The PDK used here is ASAP7 with modified .lib files: the timing, capacitance and power values were changed, while the .lef, .gds and wire RC files are unchanged. All results below are for the modified .lib, and differ from what the original PDK gives.

File: src/rtl/adc_spi_pkg.sv
// rtl/adc_spi_pkg.sv - shared types, AD9222 register constants and init table for the ADC SPI sequencer
package adc_spi_pkg;

    typedef enum logic [2:0] {
        S_BOOT,
        S_LOAD,
        S_CMD,
        S_REL,
        S_NEXT,
        S_IDLE
    } state_t;

    // Which word S_LOAD presents: table entry, host word, or the trailing transfer write
    typedef enum logic [1:0] {
        PH_INIT,
        PH_HOST,
        PH_XFER
    } phase_t;

    localparam logic [12:0] REG_TEST_IO  = 13'h00D;
    localparam logic [12:0] REG_OUT_MODE = 13'h014;
    localparam logic [12:0] REG_XFER     = 13'h0FF;
    localparam logic [7:0]  XFER_VAL     = 8'h01;

    typedef struct packed {
        logic [12:0] addr;
        logic [7:0]  data;
    } spi_word_t;

    // Init table contents; also used as the reset value of the address/data outputs
    function automatic spi_word_t init_word(input logic [3:0] idx);
        case (idx)
            4'd0:    return '{addr: 13'h000,       data: 8'h18};
            4'd1:    return '{addr: REG_TEST_IO,   data: 8'h00};
            4'd2:    return '{addr: REG_OUT_MODE,  data: 8'h41};
            4'd3:    return '{addr: REG_XFER,      data: XFER_VAL};
            4'd4:    return '{addr: 13'h016,       data: 8'h00};
            4'd5:    return '{addr: 13'h018,       data: 8'h04};
            4'd6:    return '{addr: REG_TEST_IO,   data: 8'h00};
            4'd7:    return '{addr: REG_XFER,      data: XFER_VAL};
            default: return '0;
        endcase
    endfunction

endpackage

File: src/rtl/adc_spi_init_rom.sv
// rtl/adc_spi_init_rom.sv - combinational init table lookup, zero past the configured length
module adc_spi_init_rom
    import adc_spi_pkg::*;
#(
    parameter int INIT_LEN = 8
) (
    input  logic [3:0] i_idx,
    output spi_word_t  o_word
);

    // Table lookup, blanking indices beyond INIT_LEN
    always_comb begin
        o_word = '0;
        if ({28'd0, i_idx} < INIT_LEN) begin
            o_word = init_word(i_idx);
        end
    end

endmodule

File: src/rtl/adc_spi_sequencer.sv
// rtl/adc_spi_sequencer.sv - replays the AD9222 init table and serves host writes through the ADC SPI master
module adc_spi_sequencer
    import adc_spi_pkg::*;
#(
    parameter int INIT_LEN      = 8,
    parameter int AUTO_TRANSFER = 1,
    parameter int TIMEOUT_CYC   = 16384
) (
    input  logic        clk,
    input  logic        rst,
    input  logic        init_start,
    output logic        init_done,
    input  logic        host_req,
    input  logic [12:0] host_addr,
    input  logic [7:0]  host_data,
    output logic        host_ack,
    output logic        busy,
    output logic        spi_err,
    output logic [12:0] spi_addr,
    output logic [7:0]  spi_data,
    output logic        spi_cmd,
    input  logic        spi_en,
    input  logic        spi_finish
);

    localparam logic [3:0]  LAST_IDX     = 4'(INIT_LEN - 1);
    localparam logic [14:0] TIMEOUT_LAST = 15'(TIMEOUT_CYC - 1);

    state_t      r_state, w_next;
    phase_t      r_phase, w_phase;
    logic [3:0]  r_idx, w_idx;
    logic [14:0] r_timer;
    logic        r_init_done, w_init_done;
    logic        r_err, w_err;
    logic        r_cmd;
    spi_word_t   r_word, w_word;
    spi_word_t   w_rom_word;
    logic        w_count;
    logic        w_timeout;
    logic        w_ack;

    adc_spi_init_rom #(
        .INIT_LEN(INIT_LEN)
    ) u_rom (
        .i_idx  (r_idx),
        .o_word (w_rom_word)
    );

    assign w_count   = (r_state == S_BOOT) || (r_state == S_CMD) || (r_state == S_REL);
    assign w_timeout = w_count && (r_timer == TIMEOUT_LAST);

    // Next-state, word selection and abort handling
    always_comb begin
        w_next      = r_state;
        w_phase     = r_phase;
        w_idx       = r_idx;
        w_init_done = r_init_done;
        w_err       = r_err;
        w_word      = r_word;
        w_ack       = 1'b0;
        case (r_state)
            S_BOOT: begin
                if (spi_en) begin
                    w_next  = S_LOAD;
                    w_idx   = 4'd0;
                    w_phase = PH_INIT;
                end else if (w_timeout) begin
                    w_err  = 1'b1;
                    w_next = S_IDLE;
                end
            end
            S_LOAD: begin
                case (r_phase)
                    PH_INIT: w_word = w_rom_word;
                    PH_HOST: w_word = '{addr: host_addr, data: host_data};
                    default: w_word = '{addr: REG_XFER, data: XFER_VAL};
                endcase
                // Only raise the command once the master has reported idle
                if (spi_en) begin
                    w_next = S_CMD;
                end
            end
            S_CMD, S_REL: begin
                if ((r_state == S_CMD) ? spi_finish : spi_en) begin
                    w_next = (r_state == S_CMD) ? S_REL : S_NEXT;
                end else if (w_timeout) begin
                    w_err  = 1'b1;
                    w_next = S_IDLE;
                    w_ack  = (r_phase != PH_INIT);
                end
            end
            S_NEXT: begin
                case (r_phase)
                    PH_INIT: begin
                        if (r_idx == LAST_IDX) begin
                            w_init_done = 1'b1;
                            w_next      = S_IDLE;
                        end else begin
                            w_idx  = r_idx + 4'd1;
                            w_next = S_LOAD;
                        end
                    end
                    PH_HOST: begin
                        if (AUTO_TRANSFER != 0) begin
                            w_phase = PH_XFER;
                            w_next  = S_LOAD;
                        end else begin
                            w_ack  = 1'b1;
                            w_next = S_IDLE;
                        end
                    end
                    default: begin
                        w_ack  = 1'b1;
                        w_next = S_IDLE;
                    end
                endcase
            end
            default: begin
                if (init_start) begin
                    w_init_done = 1'b0;
                    w_err       = 1'b0;
                    w_idx       = 4'd0;
                    w_phase     = PH_INIT;
                    w_next      = S_LOAD;
                end else if (host_req) begin
                    w_phase = PH_HOST;
                    w_next  = S_LOAD;
                end
            end
        endcase
    end

    // State, handshake outputs and the per-state wait timer
    always_ff @(posedge clk or posedge rst) begin
        if (rst) begin
            r_state     <= S_BOOT;
            r_phase     <= PH_INIT;
            r_idx       <= 4'd0;
            r_timer     <= '0;
            r_init_done <= 1'b0;
            r_err       <= 1'b0;
            r_cmd       <= 1'b0;
            r_word      <= init_word(4'd0);
        end else begin
            r_state     <= w_next;
            r_phase     <= w_phase;
            r_idx       <= w_idx;
            r_init_done <= w_init_done;
            r_err       <= w_err;
            r_word      <= w_word;
            r_cmd       <= (w_next == S_CMD);
            if (w_next != r_state) begin
                r_timer <= '0;
            end else if (w_count) begin
                r_timer <= r_timer + 15'd1;
            end
        end
    end

    assign init_done = r_init_done;
    assign spi_err   = r_err;
    assign spi_cmd   = r_cmd;
    assign spi_addr  = r_word.addr;
    assign spi_data  = r_word.data;
    assign busy      = (r_state != S_IDLE);
    assign host_ack  = w_ack;

endmodule

File: config.mk
export PLATFORM = asap7
export DESIGN_NAME = adc_spi_sequencer
export DESIGN_NICKNAME = d
export VERILOG_FILES = /design/src/rtl/adc_spi_pkg.sv /design/src/rtl/adc_spi_init_rom.sv /design/src/rtl/adc_spi_sequencer.sv
export SDC_FILE = /design/constraint.sdc
export NUM_CORES = 1
export LEC_CHECK = 0
export ABC_AREA = 1
export BC_NLDM_LIB_FILES = /design/modified/asap7sc7p5t_AO_RVT_FF_nldm_211120.lib /design/modified/asap7sc7p5t_INVBUF_RVT_FF_nldm_220122.lib /design/modified/asap7sc7p5t_OA_RVT_FF_nldm_211120.lib /design/modified/asap7sc7p5t_SIMPLE_RVT_FF_nldm_211120.lib /design/modified/asap7sc7p5t_SEQ_RVT_FF_nldm_220123.lib
export CELL_PAD_IN_SITES_DETAIL_PLACEMENT = 1
export CELL_PAD_IN_SITES_GLOBAL_PLACEMENT = 1
export CORE_MARGIN = 1
export CORE_UTILIZATION = 35
export CORNER = BC
export DETAILED_ROUTE_END_ITERATION = 12
export DONT_BUFFER_PORTS = 1
export PLACE_DENSITY = 0.58
export SYNTH_ARGS = -nofsm -noshare
export SYNTH_HDL_FRONTEND = slang
export SYNTH_SLANG_ARGS = --single-unit
File: constraint.sdc
# times in ps, capacitances in fF
create_clock -name clk -period 220 [get_ports clk]
set_clock_uncertainty 20 [all_clocks]
set_input_delay 11 -clock clk [delete_from_list [all_inputs] [get_ports clk]]
set_output_delay 11 -clock clk [all_outputs]
set_load 0.5 [all_outputs]
File: asap7_excerpts/config.mk
# From asap7/config.mk (excerpt)
# The design's config.mk overrides what is set with ?=.
export DONT_USE_CELLS          = *x1p*_ASAP7* *xp*_ASAP7*
export DONT_USE_CELLS          += SDF* ICG*
export PLACE_DENSITY ?= 0.60
export MIN_ROUTING_LAYER       ?= M2
export MIN_CLK_ROUTING_LAYER   ?= M4
export MAX_ROUTING_LAYER       ?= M7
File: asap7_excerpts/tech.lef
# From asap7/lef/asap7_tech_1x_201209.lef (excerpt)
LAYER M2
  TYPE ROUTING ;
  DIRECTION HORIZONTAL ;
  WIDTH 0.018 ;
  PITCH 0.045 0.036 ;
END M2
LAYER M3
  TYPE ROUTING ;
  DIRECTION VERTICAL ;
  PITCH 0.036 ;
  WIDTH 0.018 ;
END M3
LAYER M4
  TYPE ROUTING ;
  DIRECTION HORIZONTAL ;
  PITCH 0.048 ;
  WIDTH 0.024 ;
END M4
LAYER M5
  TYPE ROUTING ;
  DIRECTION VERTICAL ;
  PITCH 0.048 ;
  WIDTH 0.024 ;
END M5
LAYER M6
  TYPE ROUTING ;
  DIRECTION HORIZONTAL ;
  PITCH 0.064 ;
  WIDTH 0.032 ;
END M6
LAYER M7
  TYPE ROUTING ;
  DIRECTION VERTICAL ;
  PITCH 0.064 ;
  WIDTH 0.032 ;
  TYPE ROUTING ;
  DIRECTION VERTICAL ;
END M7
# From asap7/lef/asap7sc7p5t_28_R_1x_220121a.lef (excerpt)
SITE asap7sc7p5t
  CLASS CORE ;
  SIZE 0.054 BY 0.270 ;
END asap7sc7p5t
File: asap7_excerpts/setRC.tcl
# From asap7/setRC.tcl (excerpt)
# Resistance in kohm and capacitance in fF, per um of wire. Final timing uses extracted values instead.
set_layer_rc -layer M2 -resistance 4.62311E-02 -capacitance 1.84542E-01
set_layer_rc -layer M3 -resistance 3.63251E-02 -capacitance 1.53955E-01
set_layer_rc -layer M4 -resistance 2.03083E-02 -capacitance 1.89434E-01
set_layer_rc -layer M5 -resistance 1.93005E-02 -capacitance 1.71593E-01
set_layer_rc -layer M6 -resistance 1.18619E-02 -capacitance 1.76146E-01
set_layer_rc -layer M7 -resistance 1.25311E-02 -capacitance 1.47030E-01
set_wire_rc -signal -resistance 3.23151E-02 -capacitance 1.73323E-01
set_wire_rc -clock -resistance 5.13971E-02 -capacitance 1.44549E-01
File: asap7_excerpts/modified/cells.lib
/* Modified .lib (not the original ASAP7 values) */
/* An excerpt, not the whole library; the values are the modified ones that the flow read. It holds,
   for a selection of cell families, the type with the most total area after synthesis of the first
   run. It also covers part of the worst setup path after layout of the first run. Delay tables are
   given for some arcs of that path, cut to the rows and columns near its slews and loads. Further
   tables are examples, with their first few index points only. All files have the units and
   conditions of the first. Other cells, attributes and tables are omitted. */
/* /design/modified/asap7sc7p5t_AO_RVT_FF_nldm_211120.lib (modified) */
library (asap7sc7p5t_AO_RVT_FF_nldm_211120) {
  delay_model : table_lookup;
  capacitive_load_unit (1,ff);
  leakage_power_unit : "1pW";
  time_unit : "1ps";
  voltage_unit : "1V";
  nom_voltage : 0.77;
  lu_table_template (delay_template_7x7_x1) {
    variable_1 : input_net_transition;
    variable_2 : total_output_net_capacitance;
  }
  cell (AO21x1_ASAP7_75t_R) {
    area : 0.08748;
    leakage_power () {
      value : 98.4181;
    }
    pin (Y) {
      direction : output;
      function : "(A1 * A2) + (B)";
      timing () {
        related_pin : "A1";
        timing_sense : positive_unate;
        timing_type : combinational;
        cell_rise (delay_template_7x7_x1) {
          index_1 ("5, 10");
          index_2 ("0.72, 1.44, 2.88");
          values ( \
            "12.3055, 14.5756, 18.6417", \
            "13.1817, 15.4555, 19.5162" \
          );
        }
      }
    }
    pin (A1) {
      direction : input;
      capacitance : 0.465006;
    }
    pin (A2) {
      direction : input;
      capacitance : 0.47563;
    }
    pin (B) {
      direction : input;
      capacitance : 0.475847;
    }
  }
}
/* /design/modified/asap7sc7p5t_INVBUF_RVT_FF_nldm_220122.lib (modified) */
library (asap7sc7p5t_INVBUF_RVT_FF_nldm_211120) {
  lu_table_template (delay_template_7x7_x1) {
    variable_1 : input_net_transition;
    variable_2 : total_output_net_capacitance;
  }
  power_lut_template (power_template_7x7_x1) {
    variable_1 : input_transition_time;
    variable_2 : total_output_net_capacitance;
  }
  cell (BUFx12f_ASAP7_75t_R) {
    area : 0.26244;
    leakage_power () {
      value : 610.576;
    }
    pin (Y) {
      direction : output;
      function : "A";
    }
    pin (A) {
      direction : input;
      capacitance : 2.80989;
    }
  }
  cell (BUFx3_ASAP7_75t_R) {
    area : 0.08748;
    pin (Y) {
      direction : output;
      function : "A";
      timing () {
        related_pin : "A";
        timing_sense : positive_unate;
        timing_type : combinational;
        cell_rise (delay_template_7x7_x1) {
          index_1 ("5, 10, 20");
          index_2 ("5.76, 11.52, 23.04, 46.08");
          values ( \
            "11.803, 15.6827, 23.189, 38.0759", \
            "12.895, 16.7692, 24.2765, 39.1611", \
            "14.8879, 18.7307, 26.2405, 41.1363" \
          );
        }
      }
    }
    pin (A) {
      direction : input;
      capacitance : 0.748994;
    }
  }
  cell (INVx1_ASAP7_75t_R) {
    area : 0.04374;
    leakage_power () {
      value : 33.5947;
    }
    pin (Y) {
      direction : output;
      function : "!A";
      internal_power () {
        related_pin : "A";
        rise_power (power_template_7x7_x1) {
          index_1 ("5, 10, 20");
          index_2 ("0.72, 1.44, 2.88");
          values ( \
            "0.103035, 0.106117, 0.108645", \
            "0.0992053, 0.10106, 0.102937", \
            "0.100543, 0.101268, 0.101872" \
          );
        }
      }
    }
    pin (A) {
      direction : input;
      capacitance : 0.711065;
    }
  }
  cell (INVx5_ASAP7_75t_R) {
    area : 0.10206;
    pin (Y) {
      direction : output;
      function : "!A";
      timing () {
        related_pin : "A";
        timing_sense : negative_unate;
        timing_type : combinational;
        cell_fall (delay_template_7x7_x1) {
          index_1 ("5, 10, 20, 40");
          index_2 ("5.76, 11.52");
          values ( \
            "4.28456, 6.34785", \
            "5.32332, 7.48816", \
            "6.76473, 9.55807", \
            "8.58473, 12.3119" \
          );
        }
      }
    }
    pin (A) {
      direction : input;
      capacitance : 3.35756;
    }
  }
}
/* /design/modified/asap7sc7p5t_OA_RVT_FF_nldm_211120.lib (modified) */
library (asap7sc7p5t_OA_RVT_FF_nldm_211120) {
  lu_table_template (delay_template_7x7_x1) {
    variable_1 : input_net_transition;
    variable_2 : total_output_net_capacitance;
  }
  cell (OAI21x1_ASAP7_75t_R) {
    area : 0.11664;
    leakage_power () {
      value : 126.373;
    }
    pin (Y) {
      direction : output;
      function : "(!A1 * !A2) + (!B)";
      timing () {
        related_pin : "A1";
        timing_sense : negative_unate;
        timing_type : combinational;
        cell_rise (delay_template_7x7_x1) {
          index_1 ("5, 10, 20");
          index_2 ("0.72, 1.44, 2.88");
          values ( \
            "5.56559, 6.96423, 9.67031", \
            "6.66455, 8.04124, 10.7556", \
            "8.49859, 10.2014, 13.109" \
          );
        }
      }
    }
    pin (A1) {
      direction : input;
      capacitance : 0.954192;
    }
    pin (A2) {
      direction : input;
      capacitance : 0.830768;
    }
    pin (B) {
      direction : input;
      capacitance : 1.06175;
    }
  }
}
/* /design/modified/asap7sc7p5t_SIMPLE_RVT_FF_nldm_211120.lib (modified) */
library (asap7sc7p5t_SIMPLE_RVT_FF_nldm_250407) {
  lu_table_template (delay_template_7x7) {
    variable_1 : input_net_transition;
    variable_2 : total_output_net_capacitance;
  }
  power_lut_template (power_template_7x7) {
    variable_1 : input_transition_time;
    variable_2 : total_output_net_capacitance;
  }
  cell (AND3x1_ASAP7_75t_R) {
    area : 0.08748;
    cell_leakage_power : 60.6134;
    leakage_power () {
      value : 60.6134;
    }
    pin (Y) {
      direction : output;
      function : "(A * B * C)";
      timing () {
        related_pin : "A";
        timing_sense : positive_unate;
        timing_type : combinational;
        cell_rise (delay_template_7x7) {
          index_1 ("5, 10, 20");
          index_2 ("0.72, 1.44");
          values ( \
            "17.1568, 19.9452", \
            "18.5246, 21.2975", \
            "21.2359, 24.0233" \
          );
        }
      }
    }
    pin (A) {
      direction : input;
      capacitance : 0.614123;
    }
    pin (B) {
      direction : input;
      capacitance : 0.5757;
    }
    pin (C) {
      direction : input;
      capacitance : 0.606692;
    }
  }
  cell (NAND2x1_ASAP7_75t_R) {
    area : 0.08748;
    cell_leakage_power : 77.4042;
    leakage_power () {
      value : 77.4042;
    }
    pin (Y) {
      direction : output;
      function : "(!A) + (!B)";
      internal_power () {
        related_pin : "B";
        rise_power (power_template_7x7) {
          index_1 ("5, 10");
          index_2 ("0.72, 1.44, 2.88");
          values ( \
            "0.194244, 0.212372, 0.228958", \
            "0.177162, 0.19289, 0.211183" \
          );
        }
      }
    }
    pin (A) {
      direction : input;
      capacitance : 1.07898;
    }
    pin (B) {
      direction : input;
      capacitance : 1.08055;
    }
  }
  cell (NAND2x2_ASAP7_75t_R) {
    area : 0.1458;
    pin (Y) {
      direction : output;
      function : "(!A) + (!B)";
      timing () {
        related_pin : "A";
        timing_sense : negative_unate;
        timing_type : combinational;
        cell_rise (delay_template_7x7) {
          index_1 ("20, 40, 80");
          index_2 ("1.44, 2.88, 5.76");
          values ( \
            "8.19088, 9.81878, 12.5738", \
            "10.9729, 13.0665, 16.6591", \
            "15.0623, 17.7884, 22.5112" \
          );
        }
      }
    }
    pin (A) {
      direction : input;
      capacitance : 2.09909;
    }
    pin (B) {
      direction : input;
      capacitance : 2.22176;
    }
  }
  cell (NOR2x1_ASAP7_75t_R) {
    area : 0.08748;
    cell_leakage_power : 36.6983;
    leakage_power () {
      value : 36.6983;
    }
    pin (Y) {
      direction : output;
      function : "(!A * !B)";
      timing () {
        related_pin : "A";
        timing_sense : negative_unate;
        timing_type : combinational;
        cell_rise (delay_template_7x7) {
          index_1 ("5, 10, 20");
          index_2 ("0.72, 1.44");
          values ( \
            "7.41358, 9.47765", \
            "8.74522, 10.8752", \
            "10.4608, 13.0003" \
          );
        }
      }
    }
    pin (A) {
      direction : input;
      capacitance : 1.08944;
    }
    pin (B) {
      direction : input;
      capacitance : 1.10419;
    }
  }
  cell (OR2x2_ASAP7_75t_R) {
    area : 0.08748;
    cell_leakage_power : 100.391;
    leakage_power () {
      value : 100.391;
    }
    pin (Y) {
      direction : output;
      function : "(A) + (B)";
      timing () {
        related_pin : "A";
        timing_sense : positive_unate;
        timing_type : combinational;
        cell_rise (delay_template_7x7) {
          index_1 ("5, 10");
          index_2 ("1.44, 2.88, 5.76");
          values ( \
            "15.4264, 17.9701, 22.4544", \
            "17.112, 19.6491, 24.1417" \
          );
        }
      }
    }
    pin (A) {
      direction : input;
      capacitance : 0.447813;
    }
    pin (B) {
      direction : input;
      capacitance : 0.446193;
    }
  }
  cell (TIEHIx1_ASAP7_75t_R) {
    area : 0.04374;
    cell_leakage_power : 1.427;
    leakage_power () {
      value : 1.427;
    }
    pin (H) {
      direction : output;
      function : "1";
    }
  }
  cell (XOR2x2_ASAP7_75t_R) {
    area : 0.16038;
    cell_leakage_power : 141.948;
    leakage_power () {
      value : 141.948;
    }
    pin (Y) {
      direction : output;
      function : "(A * !B) + (!A * B)";
      timing () {
        related_pin : "A";
        timing_sense : non_unate;
        timing_type : combinational;
        cell_rise (delay_template_7x7) {
          index_1 ("5, 10");
          index_2 ("1.44, 2.88");
          values ( \
            "13.6131, 15.1367", \
            "14.4778, 16.0038" \
          );
        }
      }
    }
    pin (A) {
      direction : input;
      capacitance : 1.03566;
    }
    pin (B) {
      direction : input;
      capacitance : 1.12501;
    }
  }
}
/* /design/modified/asap7sc7p5t_SEQ_RVT_FF_nldm_220123.lib (modified) */
library (asap7sc7p5t_SEQ_RVT_FF_nldm_220123) {
  lu_table_template (delay_template_7x7) {
    variable_1 : input_net_transition;
    variable_2 : total_output_net_capacitance;
  }
  power_lut_template (passive_power_template_7x1) {
    variable_1 : input_transition_time;
  }
  cell (DFFASRHQNx1_ASAP7_75t_R) {
    area : 0.37908;
    leakage_power () {
      value : 154.444;
    }
    pin (QN) {
      direction : output;
      function : "IQN";
      timing () {
        related_pin : "CLK";
        timing_sense : non_unate;
        timing_type : rising_edge;
        cell_rise (delay_template_7x7) {
          index_1 ("10, 20, 40");
          index_2 ("0.72, 1.44");
          values ( \
            "34.9977, 38.2209", \
            "37.4618, 40.6854", \
            "41.0476, 44.2587" \
          );
        }
      }
    }
    pin (CLK) {
      direction : input;
      capacitance : 0.387427;
      internal_power () {
        when : "(!D * !RESETN * !SETN * !QN)";
        rise_power (passive_power_template_7x1) {
          index_1 ("5, 10");
          values ( \
            "0.30105, 0.296694" \
          );
        }
      }
    }
    pin (D) {
      direction : input;
      capacitance : 0.48004;
    }
    pin (RESETN) {
      direction : input;
      capacitance : 0.61824;
    }
    pin (SETN) {
      direction : input;
      capacitance : 0.896634;
    }
    ff (IQN,IQNN) {
      clear : "!SETN";
      clocked_on : "CLK";
      next_state : "!D";
      preset : "!RESETN";
    }
  }
}
Results with the modified .lib:
Cells and area after synthesis of the first run, for the excerpt's cell types
{"cell_type": "DFFASRHQNx1", "n": 48, "total_area_um2": 18.196}
{"cell_type": "NAND2x1", "n": 50, "total_area_um2": 4.374}
{"cell_type": "INVx1", "n": 93, "total_area_um2": 4.068}
{"cell_type": "XOR2x2", "n": 17, "total_area_um2": 2.726}
{"cell_type": "AO21x1", "n": 26, "total_area_um2": 2.274}
{"cell_type": "OAI21x1", "n": 18, "total_area_um2": 2.100}
{"cell_type": "NOR2x1", "n": 13, "total_area_um2": 1.137}
{"cell_type": "AND3x1", "n": 12, "total_area_um2": 1.050}
{"cell_type": "NAND2x2", "n": 6, "total_area_um2": 0.875}
{"cell_type": "BUFx12f", "n": 2, "total_area_um2": 0.525}
{"cell_type": "OR2x2", "n": 4, "total_area_um2": 0.350}
{"cell_type": "INVx5", "n": 2, "total_area_um2": 0.204}
{"cell_type": "TIEHIx1", "n": 1, "total_area_um2": 0.044}
{"cell_type": "types not in the excerpt (21)", "n": 83, "total_area_um2": 10.760}
{"cell_type": "total", "n": 375, "total_area_um2": 48.683}

Slew, load and delay along the final worst setup path of the first run
With extracted wires. A load is pins plus wire; the timer also models wire resistance, so a delay can differ from the table's value at that load.
{"block": "layout_path_start", "path_kind": "reg2reg", "launch_clock_arrival_ps": 30.4}
{"cell_type": "DFFASRHQNx1", "pins": "CLK -> QN", "edge_in_out": "rise -> rise", "wire_delay_in_ps": 0.0, "in_slew_ps": 12.9, "load_cap_fF": 0.80, "cell_delay_ps": 36.0, "out_arrival_ps": 66.5}
{"cell_type": "BUFx3", "pins": "A -> Y", "edge_in_out": "rise -> rise", "wire_delay_in_ps": 0.1, "in_slew_ps": 12.4, "load_cap_fF": 13.84, "cell_delay_ps": 16.7, "out_arrival_ps": 83.3}
{"cell_type": "INVx1", "pins": "A -> Y", "edge_in_out": "rise -> fall", "wire_delay_in_ps": 4.6, "in_slew_ps": 27.9, "load_cap_fF": 7.02, "cell_delay_ps": 19.7, "out_arrival_ps": 107.6}
{"cell_type": "NAND2x2", "pins": "A -> Y", "edge_in_out": "fall -> rise", "wire_delay_in_ps": 0.4, "in_slew_ps": 30.4, "load_cap_fF": 5.44, "cell_delay_ps": 14.2, "out_arrival_ps": 122.2}
{"cell_type": "INVx5", "pins": "A -> Y", "edge_in_out": "rise -> fall", "wire_delay_in_ps": 0.4, "in_slew_ps": 17.4, "load_cap_fF": 8.90, "cell_delay_ps": 7.5, "out_arrival_ps": 130.1}
{"cell_type": "NAND3x1", "pins": "B -> Y", "edge_in_out": "fall -> rise", "wire_delay_in_ps": 0.5, "in_slew_ps": 10.9, "load_cap_fF": 1.49, "cell_delay_ps": 8.9, "out_arrival_ps": 139.4}
{"cell_type": "NAND3x1", "pins": "A -> Y", "edge_in_out": "rise -> fall", "wire_delay_in_ps": 0.1, "in_slew_ps": 15.7, "load_cap_fF": 1.61, "cell_delay_ps": 6.4, "out_arrival_ps": 146.0}
{"cell_type": "INVx2", "pins": "A -> Y", "edge_in_out": "fall -> rise", "wire_delay_in_ps": 0.2, "in_slew_ps": 9.3, "load_cap_fF": 2.67, "cell_delay_ps": 5.9, "out_arrival_ps": 152.0}
{"cell_type": "NAND3x2", "pins": "C -> Y", "edge_in_out": "rise -> fall", "wire_delay_in_ps": 0.2, "in_slew_ps": 7.8, "load_cap_fF": 1.82, "cell_delay_ps": 5.2, "out_arrival_ps": 157.5}
{"cell_type": "XOR2x2", "pins": "A -> Y", "edge_in_out": "fall -> rise", "wire_delay_in_ps": 0.1, "in_slew_ps": 7.4, "load_cap_fF": 1.55, "cell_delay_ps": 14.1, "out_arrival_ps": 171.7}
{"cell_type": "BUFx6f", "pins": "A -> Y", "edge_in_out": "rise -> rise", "wire_delay_in_ps": 0.1, "in_slew_ps": 5.5, "load_cap_fF": 31.16, "cell_delay_ps": 13.6, "out_arrival_ps": 185.4}
{"cell_type": "NAND3x1", "pins": "A -> Y", "edge_in_out": "rise -> fall", "wire_delay_in_ps": 9.1, "in_slew_ps": 39.0, "load_cap_fF": 1.48, "cell_delay_ps": 8.2, "out_arrival_ps": 202.6}
{"cell_type": "INVx2", "pins": "A -> Y", "edge_in_out": "fall -> rise", "wire_delay_in_ps": 0.1, "in_slew_ps": 11.7, "load_cap_fF": 0.56, "cell_delay_ps": 3.9, "out_arrival_ps": 206.7}
{"block": "layout_path_end", "arrival_time_ps": 206.7, "required_ps": 219.2, "setup_slack_ps": 12.5}

Results with the modified .lib:
==> results of run 1 <==
[placed cells by master, fill, tap and decap left out, types with 3 or more instances in the layout]
master / count
BUFx4_ASAP7_75t_R: 5
OAI21x1_ASAP7_75t_R: 18
AND3x1_ASAP7_75t_R: 12
BUFx2_ASAP7_75t_R: 108
NOR2x1_ASAP7_75t_R: 13
NAND2x1_ASAP7_75t_R: 50
BUFx6f_ASAP7_75t_R: 3
NAND3x2_ASAP7_75t_R: 7
AO21x1_ASAP7_75t_R: 26
AO22x1_ASAP7_75t_R: 3
INVx2_ASAP7_75t_R: 15
AO32x1_ASAP7_75t_R: 3
NAND2x2_ASAP7_75t_R: 6
BUFx3_ASAP7_75t_R: 11
TIEHIx1_ASAP7_75t_R: 48
INVx1_ASAP7_75t_R: 93
XOR2x2_ASAP7_75t_R: 17
DFFASRHQNx1_ASAP7_75t_R: 48
OR2x2_ASAP7_75t_R: 4
OA21x2_ASAP7_75t_R: 8
NAND3x1_ASAP7_75t_R: 19
[layer usage]
layer,vias up,share of wire [%],GRT usage [%]
M6,0,0,0
M4,22,6.6,2.67
M3,133,47,14.1
M7,-,0,0
M1,1413,-,-
M5,0,2.0,1.60
M2,1994,44,16.6
[cell usage after synthesis, drive strengths merged]
cell and number:
AND3 13, AND4 1, AND5 1, AO21 26, AO22 3, AO32 3
AOI21 2, AOI22 2, BUF 9, DFFASRHQN 48, INV 112, NAND2 56
NAND3 26, NOR2 15, OA21 8, OA211 1, OA22 2, OAI21 18
OAI22 2, OR2 4, OR3 2, OR4 2, TIEHI 1, XNOR2 1
XOR2 17
[what timing repair did]
item | in CTS | in global routing
setup buffers | 0 | 2
hold endpoints to repair | 81 | 2
setup endpoints to repair | 0 | 14
hold buffers | 105 | 2
[registers in the layout, indices dropped and copies added, names as in the netlist]
| name | cells |
|---|---|
| r_timer | 15 |
| spi_addr | 13 |
| spi_data | 8 |
| r_idx | 4 |
| r_state | 3 |
| r_phase | 2 |
| init_done | 1 |
| spi_cmd | 1 |
| spi_err | 1 |
[worst max-delay path, cell delays in order (launching register included)]
cell	delay [ps]
DFFASRHQNx1_ASAP7_75t_R	36
BUFx3_ASAP7_75t_R	17
INVx1_ASAP7_75t_R	20
NAND2x2_ASAP7_75t_R	14
INVx5_ASAP7_75t_R	7
NAND3x1_ASAP7_75t_R	9
NAND3x1_ASAP7_75t_R	6
INVx2_ASAP7_75t_R	6
NAND3x2_ASAP7_75t_R	5
XOR2x2_ASAP7_75t_R	14
BUFx6f_ASAP7_75t_R	14
NAND3x1_ASAP7_75t_R	8
INVx2_ASAP7_75t_R	4
[cell type report]
type                    count  area (sq um)  area share, %
well taps                  86          2.51           4.03
multi-input cells         205          24.0           38.6
clock buffers               8         0.933           1.50
repair buffers            121          9.20           14.8
flip-flops and latches     48          18.2           29.2
inverters                 112          5.32           8.55
tie cells                  48          2.10           3.37
[per-stage QoR]
| step | util (%) | hold slack [ps] | cells |
|---|---|---|---|
| finish | 45.8 | 1.26 | 628 |
| global route | 45.8 | 1.22 | 628 |
| CTS | 45.5 | -2.71 | 624 |
| detailed placement | 39.2 | -1.52 | 511 |
| global placement | 39.2 | -2.64 | 511 |
| floorplan | - | 0.165 | 422 |
[worst max-delay path by stage]
stage / endpoint / cells after the start
6_report: r_timer[2] / 12
5_1_grt: spi_data[0] / 11
4_1_cts: r_timer[2] / 14
3_5_place_dp: r_timer[2] / 13
3_3_place_gp: r_timer[2] / 13
2_1_floorplan: r_timer[14] / 12
[power groups by stage]
stage	registers [mW]	clock network, mW	logic [mW]
2_1_floorplan	0.472	0	0.983
3_3_place_gp	0.470	0	1.09
3_5_place_dp	0.472	0	1.09
4_1_cts	0.465	0.204	1.33
5_1_grt	0.467	0.212	1.42
6_report	0.462	0.195	1.34
[cells by family after synthesis]
kind of cell | synth area share [%]
flops | 37.4
xor+xnor | 5.93
other cells | 0.0898
simple gates | 28.7
compound gates | 14.7
buf+inv | 13.2
==> results by stage, run 1 <==
Status:
- The run finished with clean final reports.

Clock network:
- The sink count of the clock tree is 48.
- The CTS tree is built.
- The worst-case clock buffer depth is 2.
- The latest clock arrival within the worst-skew pair is 31 ps.
- The master cell of the clock root buffer is BUFx4_ASAP7_75t_R.
- Counting the buffers created by CTS gives 5.
- The number of levels the H-tree was split into is 2.
- The count of instances resized after the clock tree is built is 0.
- The clock slew seen by the registers of the worst setup and hold paths is 13 ps.

Synthesis:
- Yosys attributes the largest share of cell area to DFFASRHQNx1_ASAP7_75t_R (37%), NAND2x1_ASAP7_75t_R (9.0%), INVx1_ASAP7_75t_R (8.4%), NAND3x1_ASAP7_75t_R (6.3%), XOR2x2_ASAP7_75t_R (5.6%).
- The synthesized netlist contains 34 unique library cells.
- Of all cell types, the one taking the most synthesized area is DFFASRHQNx1_ASAP7_75t_R.
- The area share of the leading cell type in the synthesized netlist is 37.4%.
- The cell area that synthesis handed to floorplanning was 48.7 sq um.
- The flip-flop and latch count after synthesis is 48.
- The number of warning messages in the yosys log is 1.
- Sequential elements use 37.4% of the synthesized area.
- The number of cells produced by synthesis is 375.
- The mean area per synthesized cell is 0.130 sq um.

STA:
- The smallest clock period supported by the final layout is computed as 207 ps.
- Measured against its own limit, the worst slew margin works out to 85.4%.
- In the finished design, the share of the clock period the worst path needs comes to 94.3%.
- After routing, the total negative slack on setup checks comes to 0 ps.
- In the post-route analysis, the smallest setup slack over all paths is 12.5 ps.
- Setup repair after global routing left no endpoint under its margin.
- Setup violations remaining at the end of the flow were counted as 0.
- The number of hold violations in the final report is 0.
- The final count of pins violating max slew is 0.
- Based on the critical path, the design can be clocked at up to 4820 MHz.
- The worst-margin pin slew is 46.6 ps.

Flow run:
- The total of max-cap violations is 0.

Routing:
- The average routed wire per standard cell is 1.71 um.
- The detailed-route wire length is 1080 um.
- The final route contains 3562 vias.
- The routed length on M4 is 71 um.
- The number of optimization iterations in the first detailed-route pass is 3.
- Once detail routing completed, the nets flagged for antenna violations numbered 0.
- The DRC violation count after routing is 0.
- Dividing the detail-routed via count by the number of cells gives 5.67.
- For this block, wires on M2 add up to 473 um.
- The M3 wire length is 511 um.
- The detailed router finished its first iteration with 74 violations.

Power:
- In this run switching power makes up 47.4% of total power.
- The internal portion of the total power is 1.05 mW.
- The leakage dissipation is 33.4 nW.
- Combinational logic is responsible for 67.2% of the overall power.
- The share of total power in sequential cells is 23.1%.
- Power spread over the standard cell area amounts to 32100 nW/um^2.
- The worst-case IR drop observed on VDD is 0.00599 V.
- After layout, the design draws a total of 2.00 mW.
- For this design the total switching power over the nets is 0.947 mW.
- The fraction of power consumed by the clock network is 9.7%.

Worst setup path:
- The worst register-to-register path ends at r_timer[2].
- The peak fanout along the critical path is 15.
- The type of the worst setup path is reg -> reg.
- Data on the critical path is required at its endpoint by 219 ps.
- In this run the worst setup path begins at r_state[2].
- The critical path capture point type is a flop.
- The number of cells on the worst reg-to-reg path is 12.
- The data arrival time of the critical path is 207 ps.
- In this run the register-to-register setup slack is 13 ps.
- STA classifies the critical path startpoint as a flop.
- The reg-to-reg startpoint is r_state[2].

Placed design:
- The wire-length estimate of the detail-placed layout is 738 um.
- The global placement routability congestion is 0.530.
- The count of input and output buffers is 0.
- The setup slack after placement is 11.2 ps.
- The total placed instance area is 53.4 sq um.

Worst hold path:
- The worst hold path terminates at r_state[2].
- The worst min-delay path startpoint is spi_finish.
- In this run the worst hold path is classified as in -> reg.
- The number of cells on the worst hold path is 7.

Die:
- The placeable core region is 136 sq um.
- The die covers 190 sq um.
- The width of the chip is 13.8 um.
- The height of the die is 13.8 um.
- The starting utilization of the core area is 35.8%.
- The number of placement rows is 43.
- During I/O placement, the number of pins put on the boundary was 53.

Finish:
- The final cell area excluding filler cells is 62.3 sq um.
- The layout filler cell count is 942.
- The area growth from synthesis to layout is 27.9%.
- In the final layout, the share of cells above drive strength 1 is 36.3%.
- For this run, the post-layout net count is 568.
- The number of antenna diodes in the final layout is 0.

Global route:
- The first global-routing pass estimated 1760 um of wire.
- The remaining global-route overflow is 0.
- The total routing resource utilization after global routing is 7.15%.
- The pin count of the biggest net entering global routing is 32.
- The number of global-route vias before repair is 3515.
No activity file was read; power rests on OpenSTA's default activity.
==> run 2, diff against run 1 <==
==> constraint.sdc (replaced) <==
# times in ps, capacitances in fF
create_clock -name clk -period 220 [get_ports clk]
set_clock_uncertainty 20 [all_clocks]
set_input_delay 22 -clock clk [delete_from_list [all_inputs] [get_ports clk]]
set_output_delay 22 -clock clk [all_outputs]
set_load 0.5 [all_outputs]
Results with the modified .lib:
==> run 2 against run 1 <==
  * Register-to-register slack worse by 3 ps
  * Non-clock buffer count shrank 35
  * Via count down 4.4%
  * Clock-buffer cell count unchanged
  * Sequential cell count unchanged
  * First-iteration DRC count rose by 8.1%
  * Worst hold slack got worse by 0.15 ps
  * Sequential share of layout area rose by 1.3 points
  * Global-route usage fell by 0.37 points
  * Power shrank 4.5%
  * Fmax down 1.5%
  * Die area stayed put
==> results by stage, run 2 (synthesis results as in run 1) <==
Clock network:
- The root buffer cell chosen for the clock tree is BUFx4_ASAP7_75t_R.
- The number of clock buffers inserted by TritonCTS is 5.
- In this run the deepest clock path goes through 2 buffers.
- After clock tree synthesis, the clock-pin slew on the worst setup and hold paths is 13 ps.
- CTS saw 48 sinks.
- The number of levels the H-tree was split into is 2.
- The number of post-CTS setup repair buffers is 0.
- TritonCTS built the clock tree.
- The latest clock arrival within the worst-skew pair is 32 ps.

Global route:
- The number of global-route vias before repair is 3316.
- Summed over all layers, the global routing overflow is 0.
- Across every metal layer, demand over resource in global routing totals 6.78%.
- The pin count of the biggest net entering global routing is 32.
- The first global-routing pass estimated 1670 um of wire.

STA:
- The number of hold violations in the final report is 0.
- Setup repair after global routing left no endpoint under its margin.
- For the final routed database, the setup TNS stands at 0 ps.
- The post-route clock period utilization is 95.7%.
- The minimum period implied by the final worst setup slack is 211 ps.
- Derived from the worst setup path, the maximum achievable clock frequency is 4750 MHz.
- Measured against its own limit, the worst slew margin works out to 84.9%.
- Hold is met by 1.11 ps.
- The worst-margin pin slew is 48.2 ps.
- Setup violations remaining at the end of the flow were counted as 0.
- The final count of pins violating max slew was 0.

Worst hold path:
- The number of cells on the worst hold path is 7.
- The worst hold path belongs to the class in -> reg.
- The hold-critical path endpoint is spi_err.
- The startpoint identified for the worst hold timing path is init_start.

Worst setup path:
- In this run the critical register-to-register path is launched from r_state[1].
- The depth of the worst register-to-register path is 13.
- The type of the worst setup path is reg -> out.
- The peak fanout along the critical path is 11.
- In this run the critical register-to-register path is captured at r_timer[14].
- For this run, the slowest stage of the critical path takes 36 ps.
- The critical path goes through BUFx3, INVx2, OR4x1, AND3x1, AO21x1.
- Among all stages on the critical path, the largest delay is contributed by DFFASRHQNx1_ASAP7_75t_R.
- The setup slack of the most critical reg-to-reg path is 10 ps.
- The critical path capture point type is a primary output.
- The cell family contributing the most delay on the critical path is simple AND/OR/NAND/NOR gates.
- The data arrival time of the critical path is 169 ps.
- Together, buffers and inverters on the worst path number 2.
- The data required time at the worst endpoint is 178 ps.
- The critical path launch point type is a flop.

Die:
- The height of the die is 13.8 um.
- The width of the chip is 13.8 um.
- The region available for standard cell placement spans 136 sq um.
- The starting utilization of the core area is 35.8%.
- The floorplan die area is 190 sq um.
- The floorplan has 43 rows.
- The boundary pin count is 53.

Status:
- The run finished with clean final reports.

Finish:
- The final cell area excluding filler cells is 59.7 sq um.
- Of the cells placed in the final design, the portion with a size suffix greater than 1 is 32.1%.
- The final net count is 533.
- Leaving out fill and tap cells, the most frequent cells in the layout are INVx1_ASAP7_75t_R (92), BUFx2_ASAP7_75t_R (75), NAND2x1_ASAP7_75t_R (50).
- The multi-input combinational cells in the finished layout cover a total of 24.0 sq um.
- The number of antenna diodes in the final layout is 0.
- The sequential cells in the finished layout cover a total of 18.2 sq um.
- The layout has 915 filler cells.
- The largest register by flop count is r_timer.
- The most frequent standard cell in the layout excluding fill and tap cells is INVx1_ASAP7_75t_R.
- The utilization after layout is 43.9%.
- The flip-flop count of the largest register after layout is 15.
- The synthesis-to-finish area growth is 22.6%.

Power:
- The leakage dissipation is 31.2 nW.
- The power density relative to cell area is 32000 nW/um^2.
- IR analysis of the VDD net gives a maximum drop of 0.00577 V.

Routing:
- The number of violations reported at the end of detailed-routing iteration 0 is 80.
- The detailed-route wire length is 1020 um.
- The first TritonRoute pass finished after 4 iterations.
- Across all layers, the routed design uses 3406 vias.
- The detail route stage leaves a number of antenna-violating nets equal to 0.
- After detailed routing, the average wire length per cell comes to 1.72 um.
- The DRC violation count after routing is 0.
- After detailed routing, the number of vias per cell comes to 5.74.

Placed design:
- The global placement routability congestion is 0.530.
- The HPWL after detailed placement is 738 um.
- In this run the tool buffered the top-level ports with 0 buffer cells.
- The total placed instance area is 53.4 sq um.

Flow run:
- Max-cap violations in this run came to 0.
## run 2: repair_timing
item	in CTS	in global routing
hold buffers	74	0
resized for setup	0	1
setup endpoints to repair	0	1
endpoints found under the hold margin	50	0
## run 2: worst max-delay path by stage
stage / cells past startpoint / from / slack (ps) / endpoint
floorplan: 12 / r_state[0] / 22 / r_timer[14]
global placement: 13 / r_state[1] / 14 / r_timer[2]
detailed placement: 13 / r_state[1] / 11 / r_timer[2]
CTS: 5 / r_state[2] / 0.2 / host_ack
global route: 13 / r_state[1] / 2 / r_timer[2]
finish: 5 / r_state[2] / 9 / host_ack
## run 2: per-stage QoR
stage,total power [mW],cells,worst slack [ps]
after floorplan,1.45,422,22.3
after detailed placement,1.56,511,11.2
after CTS,1.92,593,0.191
final,1.91,593,9.48
after global placement,1.56,511,13.9
after global routing,2.01,593,2.20
## run 2: final cells by class
cell class / count / area share (%)
inverter: 112 / 8.94
clock buffer: 8 / 1.56
tie: 48 / 3.52
sequential: 48 / 30.5
multi-input combinational: 205 / 40.2
tap: 86 / 4.20
timing repair buffer: 86 / 11.1
## run 2: routing by layer
layer	wire (um)	part of all wire, %	vias up	global-route usage (%)
M7	0	0	-	0
M5	17	1.7	0	1.43
M6	0	0	0	0
M4	72	7.1	18	2.36
M1	-	-	1343	-
M2	451	44	1913	16.3
M3	475	47	132	13.0
## run 2: worst register-to-register path, delay by kind of cell, from the launching register on
kind                   cells  stage delay (ps)
AO/OA/AOI/OAI              2               17
AND/OR/NAND/NOR            5               37
XOR/XNOR                   1               23
buffers and inverters      5               45
flip-flops                 1               56
## run 2: where the power goes
part | total, mW | internal (mW) | switching (mW)
combinational | 1.25 | 0.495 | 0.754
clock | 0.196 | 0.101 | 0.0949
sequential | 0.465 | 0.392 | 0.0729
total | 1.91 | 0.988 | 0.922
==> run 3, diff against run 2 <==
==> constraint.sdc (replaced) <==
# times in ps, capacitances in fF
create_clock -name clk -period 220 [get_ports clk]
set_clock_uncertainty 20 [all_clocks]
set_input_delay 44 -clock clk [delete_from_list [all_inputs] [get_ports clk]]
set_output_delay 44 -clock clk [all_outputs]
set_load 0.5 [all_outputs]
Results with the modified .lib:
==> run 3 against run 2 <==
  * Worst hold slack better by 0.33 ps
  * Via count down 7.8%
  * Combinational power down 6%
  * Sequential share of layout area up 1.7 points
  * First-iteration DRC count down 21%
  * Die area unchanged
  * Non-clock buffer count down 48
  * Largest cell class unchanged
  * Routed wire length down 5.8%
  * Clock power about the same
==> results by stage, run 3 (synthesis results as in run 1) <==
Placed design:
- The total placed instance area is 53.4 sq um.
- The HPWL after detailed placement is 745 um.
- Before CTS, the worst setup slack after placement is 14.6 ps.
- At the end of routability-driven placement, the weighted congestion stood at 0.526.
- The count of input and output buffers is 0.
- The number of placed instances, taps included, is 511.

Finish:
- The fraction of final layout cells with drive strength greater than 1 is 25.3%.
- The number of diodes added for antenna fixing is 0.
- The count of cells in the finished layout, fillers not included, comes to 545.
- The synthesis-to-finish area growth is 16.3%.
- Cells fill 41.6% of the core in the end.
- The layout filler cell count is 887.
- The register with the most flip-flops in the layout has 15 of them.
- The largest register by flop count is r_timer.
- The most frequent standard cell in the layout excluding fill and tap cells is INVx1_ASAP7_75t_R.
- In the layout the commonest cells are INVx1_ASAP7_75t_R (92), NAND2x1_ASAP7_75t_R (49), DFFASRHQNx1_ASAP7_75t_R (48), TIEHIx1_ASAP7_75t_R (48), BUFx3_ASAP7_75t_R (30).
- The final cell area excluding filler cells is 56.6 sq um.
- The final net count is 485.

Power:
- For this design the ratio of total power to cell area is 32200 nW/um^2.
- IR analysis of the VDD net gives a maximum drop of 0.00687 V.
- The share of total power dissipated in sequential elements is 24.8%.
- For this design the total switching power over the nets is 0.894 mW.
- The clock network burns 10.8% of the power.
- Of the total power, the share spent switching nets is 49.1%.
- The leakage dissipation is 30.0 nW.
- The design internal power is 0.928 mW.
- The combinational group share of total power is 64.4%.

Flow run:
- The total of max-cap violations is 0.

Routing:
- Once detail routing completed, the nets flagged for antenna violations numbered 0.
- The routed design has 958 um of wire.
- The M2 wire length is 433 um.
- The average routed wire per standard cell is 1.76 um.
- The routed length on M4 is 81 um.
- The DRC violation count after routing is 0.
- After the first detailed-routing iteration, the DRC count stood at 63.
- The final route contains 3141 vias.
- The per-cell via count in the routed design is 5.76.
- The first detailed-routing pass took 2 iterations.
- The M3 wire length is 424 um.

STA:
- The final sum of negative setup slack is 0 ps.
- The final count of pins violating max slew is 0.
- Counting I/O delays and the setup requirement, the final critical path takes 215 ps.
- The minimum setup slack in the final design is 4.72 ps.
- Setup repair after global routing could not meet its margin everywhere.
- The final critical path takes up 97.9% of the cycle.
- The worst slew margin relative to its limit is 85.4%.
- The worst-margin pin slew is 46.7 ps.
- For this run, the top clock speed supported by timing is 4650 MHz.
- The final count of negative-setup-slack endpoints is 0.
- The number of hold violations in the final report is 0.

Worst setup path:
- The data arrival time of the critical path is 151 ps.
- The critical path capture point is host_ack.
- The data required time at the worst endpoint is 156 ps.
- In this run the worst setup path begins at r_state[2].
- The reg-to-reg startpoint is r_state[2].
- The worst setup path is captured at a primary output.
- STA classifies the critical path startpoint as a flop.
- The endpoint identified for the worst register-to-register timing path is r_timer[2].
- In this run the register-to-register setup slack is 15 ps.
- The peak fanout along the critical path is 5.
- The depth of the worst register-to-register path is 15.
- The critical path in this run is classified as reg -> out.

Die:
- The die is 13.8 um tall.
- The die covers 190 sq um.
- The floorplan has 43 rows.
- The die is 13.8 um wide.
- The core region is 136 sq um.
- The boundary pin count is 53.
- The starting utilization of the core area is 35.8%.

Global route:
- The first global-routing pass estimated 1550 um of wire.
- Entering global routing, the biggest net connects 28 pins.
- Global routing used 6.38% of the available tracks across all layers.
- The number of global-route vias before repair is 3041.
- The remaining global-route overflow is 0.

Worst hold path:
- The min-delay analysis places its worst path in the category in -> async.

Clock network:
- The worst-case clock buffer depth is 2.
- The number of clock buffers inserted by TritonCTS is 5.
- In this run the number of H-tree levels came out at 2.
- The CTS tree is built.
- The master cell of the clock root buffer is BUFx4_ASAP7_75t_R.
- CTS saw 48 sinks.
- The clock slew seen by the registers of the worst setup and hold paths is 13 ps.
- The latest clock arrival within the worst-skew pair is 32 ps.

Status:
- The run finished with clean final reports.
## run 3: layer usage
| layer | vias up | global-route usage (%) | part of all wire [%] |
|---|---|---|---|
| M1 | 1247 | - | - |
| M2 | 1766 | 15.7 | 45 |
| M3 | 111 | 11.4 | 44 |
| M4 | 17 | 2.90 | 8.5 |
| M5 | 0 | 1.43 | 1.9 |
| M6 | 0 | 0 | 0 |
| M7 | - | 0 | 0 |
## run 3: worst min path at each step
stage,from,end,slack (ps),cells past startpoint
floorplan,spi_addr[0],spi_addr[0],11,1
global placement,spi_addr[0],spi_addr[0],13,1
detailed placement,spi_addr[0],spi_addr[0],14,1
CTS,init_start,r_phase[0],0.5,2
global route,init_start,r_phase[0],0.06,2
finish,rst,spi_data[5],1,3
## run 3: worst max-delay path: stages, from the launching register on
cell and delay (ps):
DFFASRHQNx1_ASAP7_75t_R 40, BUFx3_ASAP7_75t_R 11, INVx2_ASAP7_75t_R 8, OR4x1_ASAP7_75t_R 32
AND3x1_ASAP7_75t_R 14, AO21x1_ASAP7_75t_R 14
## run 3: layout make-up
type / instances / area [sq um] / area share [%]
Timing Repair Buffer: 38 / 3.47 / 6.13
Sequential cell: 48 / 18.2 / 32.1
Tie cell: 48 / 2.10 / 3.71
Tap cell: 86 / 2.51 / 4.43
Inverter: 112 / 5.34 / 9.43
Multi-Input combinational cell: 205 / 24.1 / 42.5
Clock buffer: 8 / 0.933 / 1.65
## run 3: through the flow
| stage | hold WS [ps] | power, mW |
|---|---|---|
| 2_1_floorplan | 11.4 | 1.45 |
| 3_3_place_gp | 13.2 | 1.56 |
| 3_5_place_dp | 13.6 | 1.57 |
| 4_1_cts | 0.503 | 1.80 |
| 5_1_grt | 0.0602 | 1.92 |
| 6_report | 1.44 | 1.82 |
## run 3: what timing repair did
action | in CTS | in global routing
hold buffers | 4 | 0
pin swaps | 3 | 9
endpoints found under the hold margin | 49 | 0
resized for setup | 0 | 3
setup endpoints to repair | 1 | 1
setup buffers | 9 | 14
## run 3: power by group through the flow
stage	clock network, mW	logic (mW)	registers, mW
floorplan	0	0.983	0.472
global placement	0	1.09	0.474
detailed placement	0	1.09	0.475
CTS	0.203	1.14	0.455
global route	0.213	1.25	0.459
finish	0.196	1.17	0.452
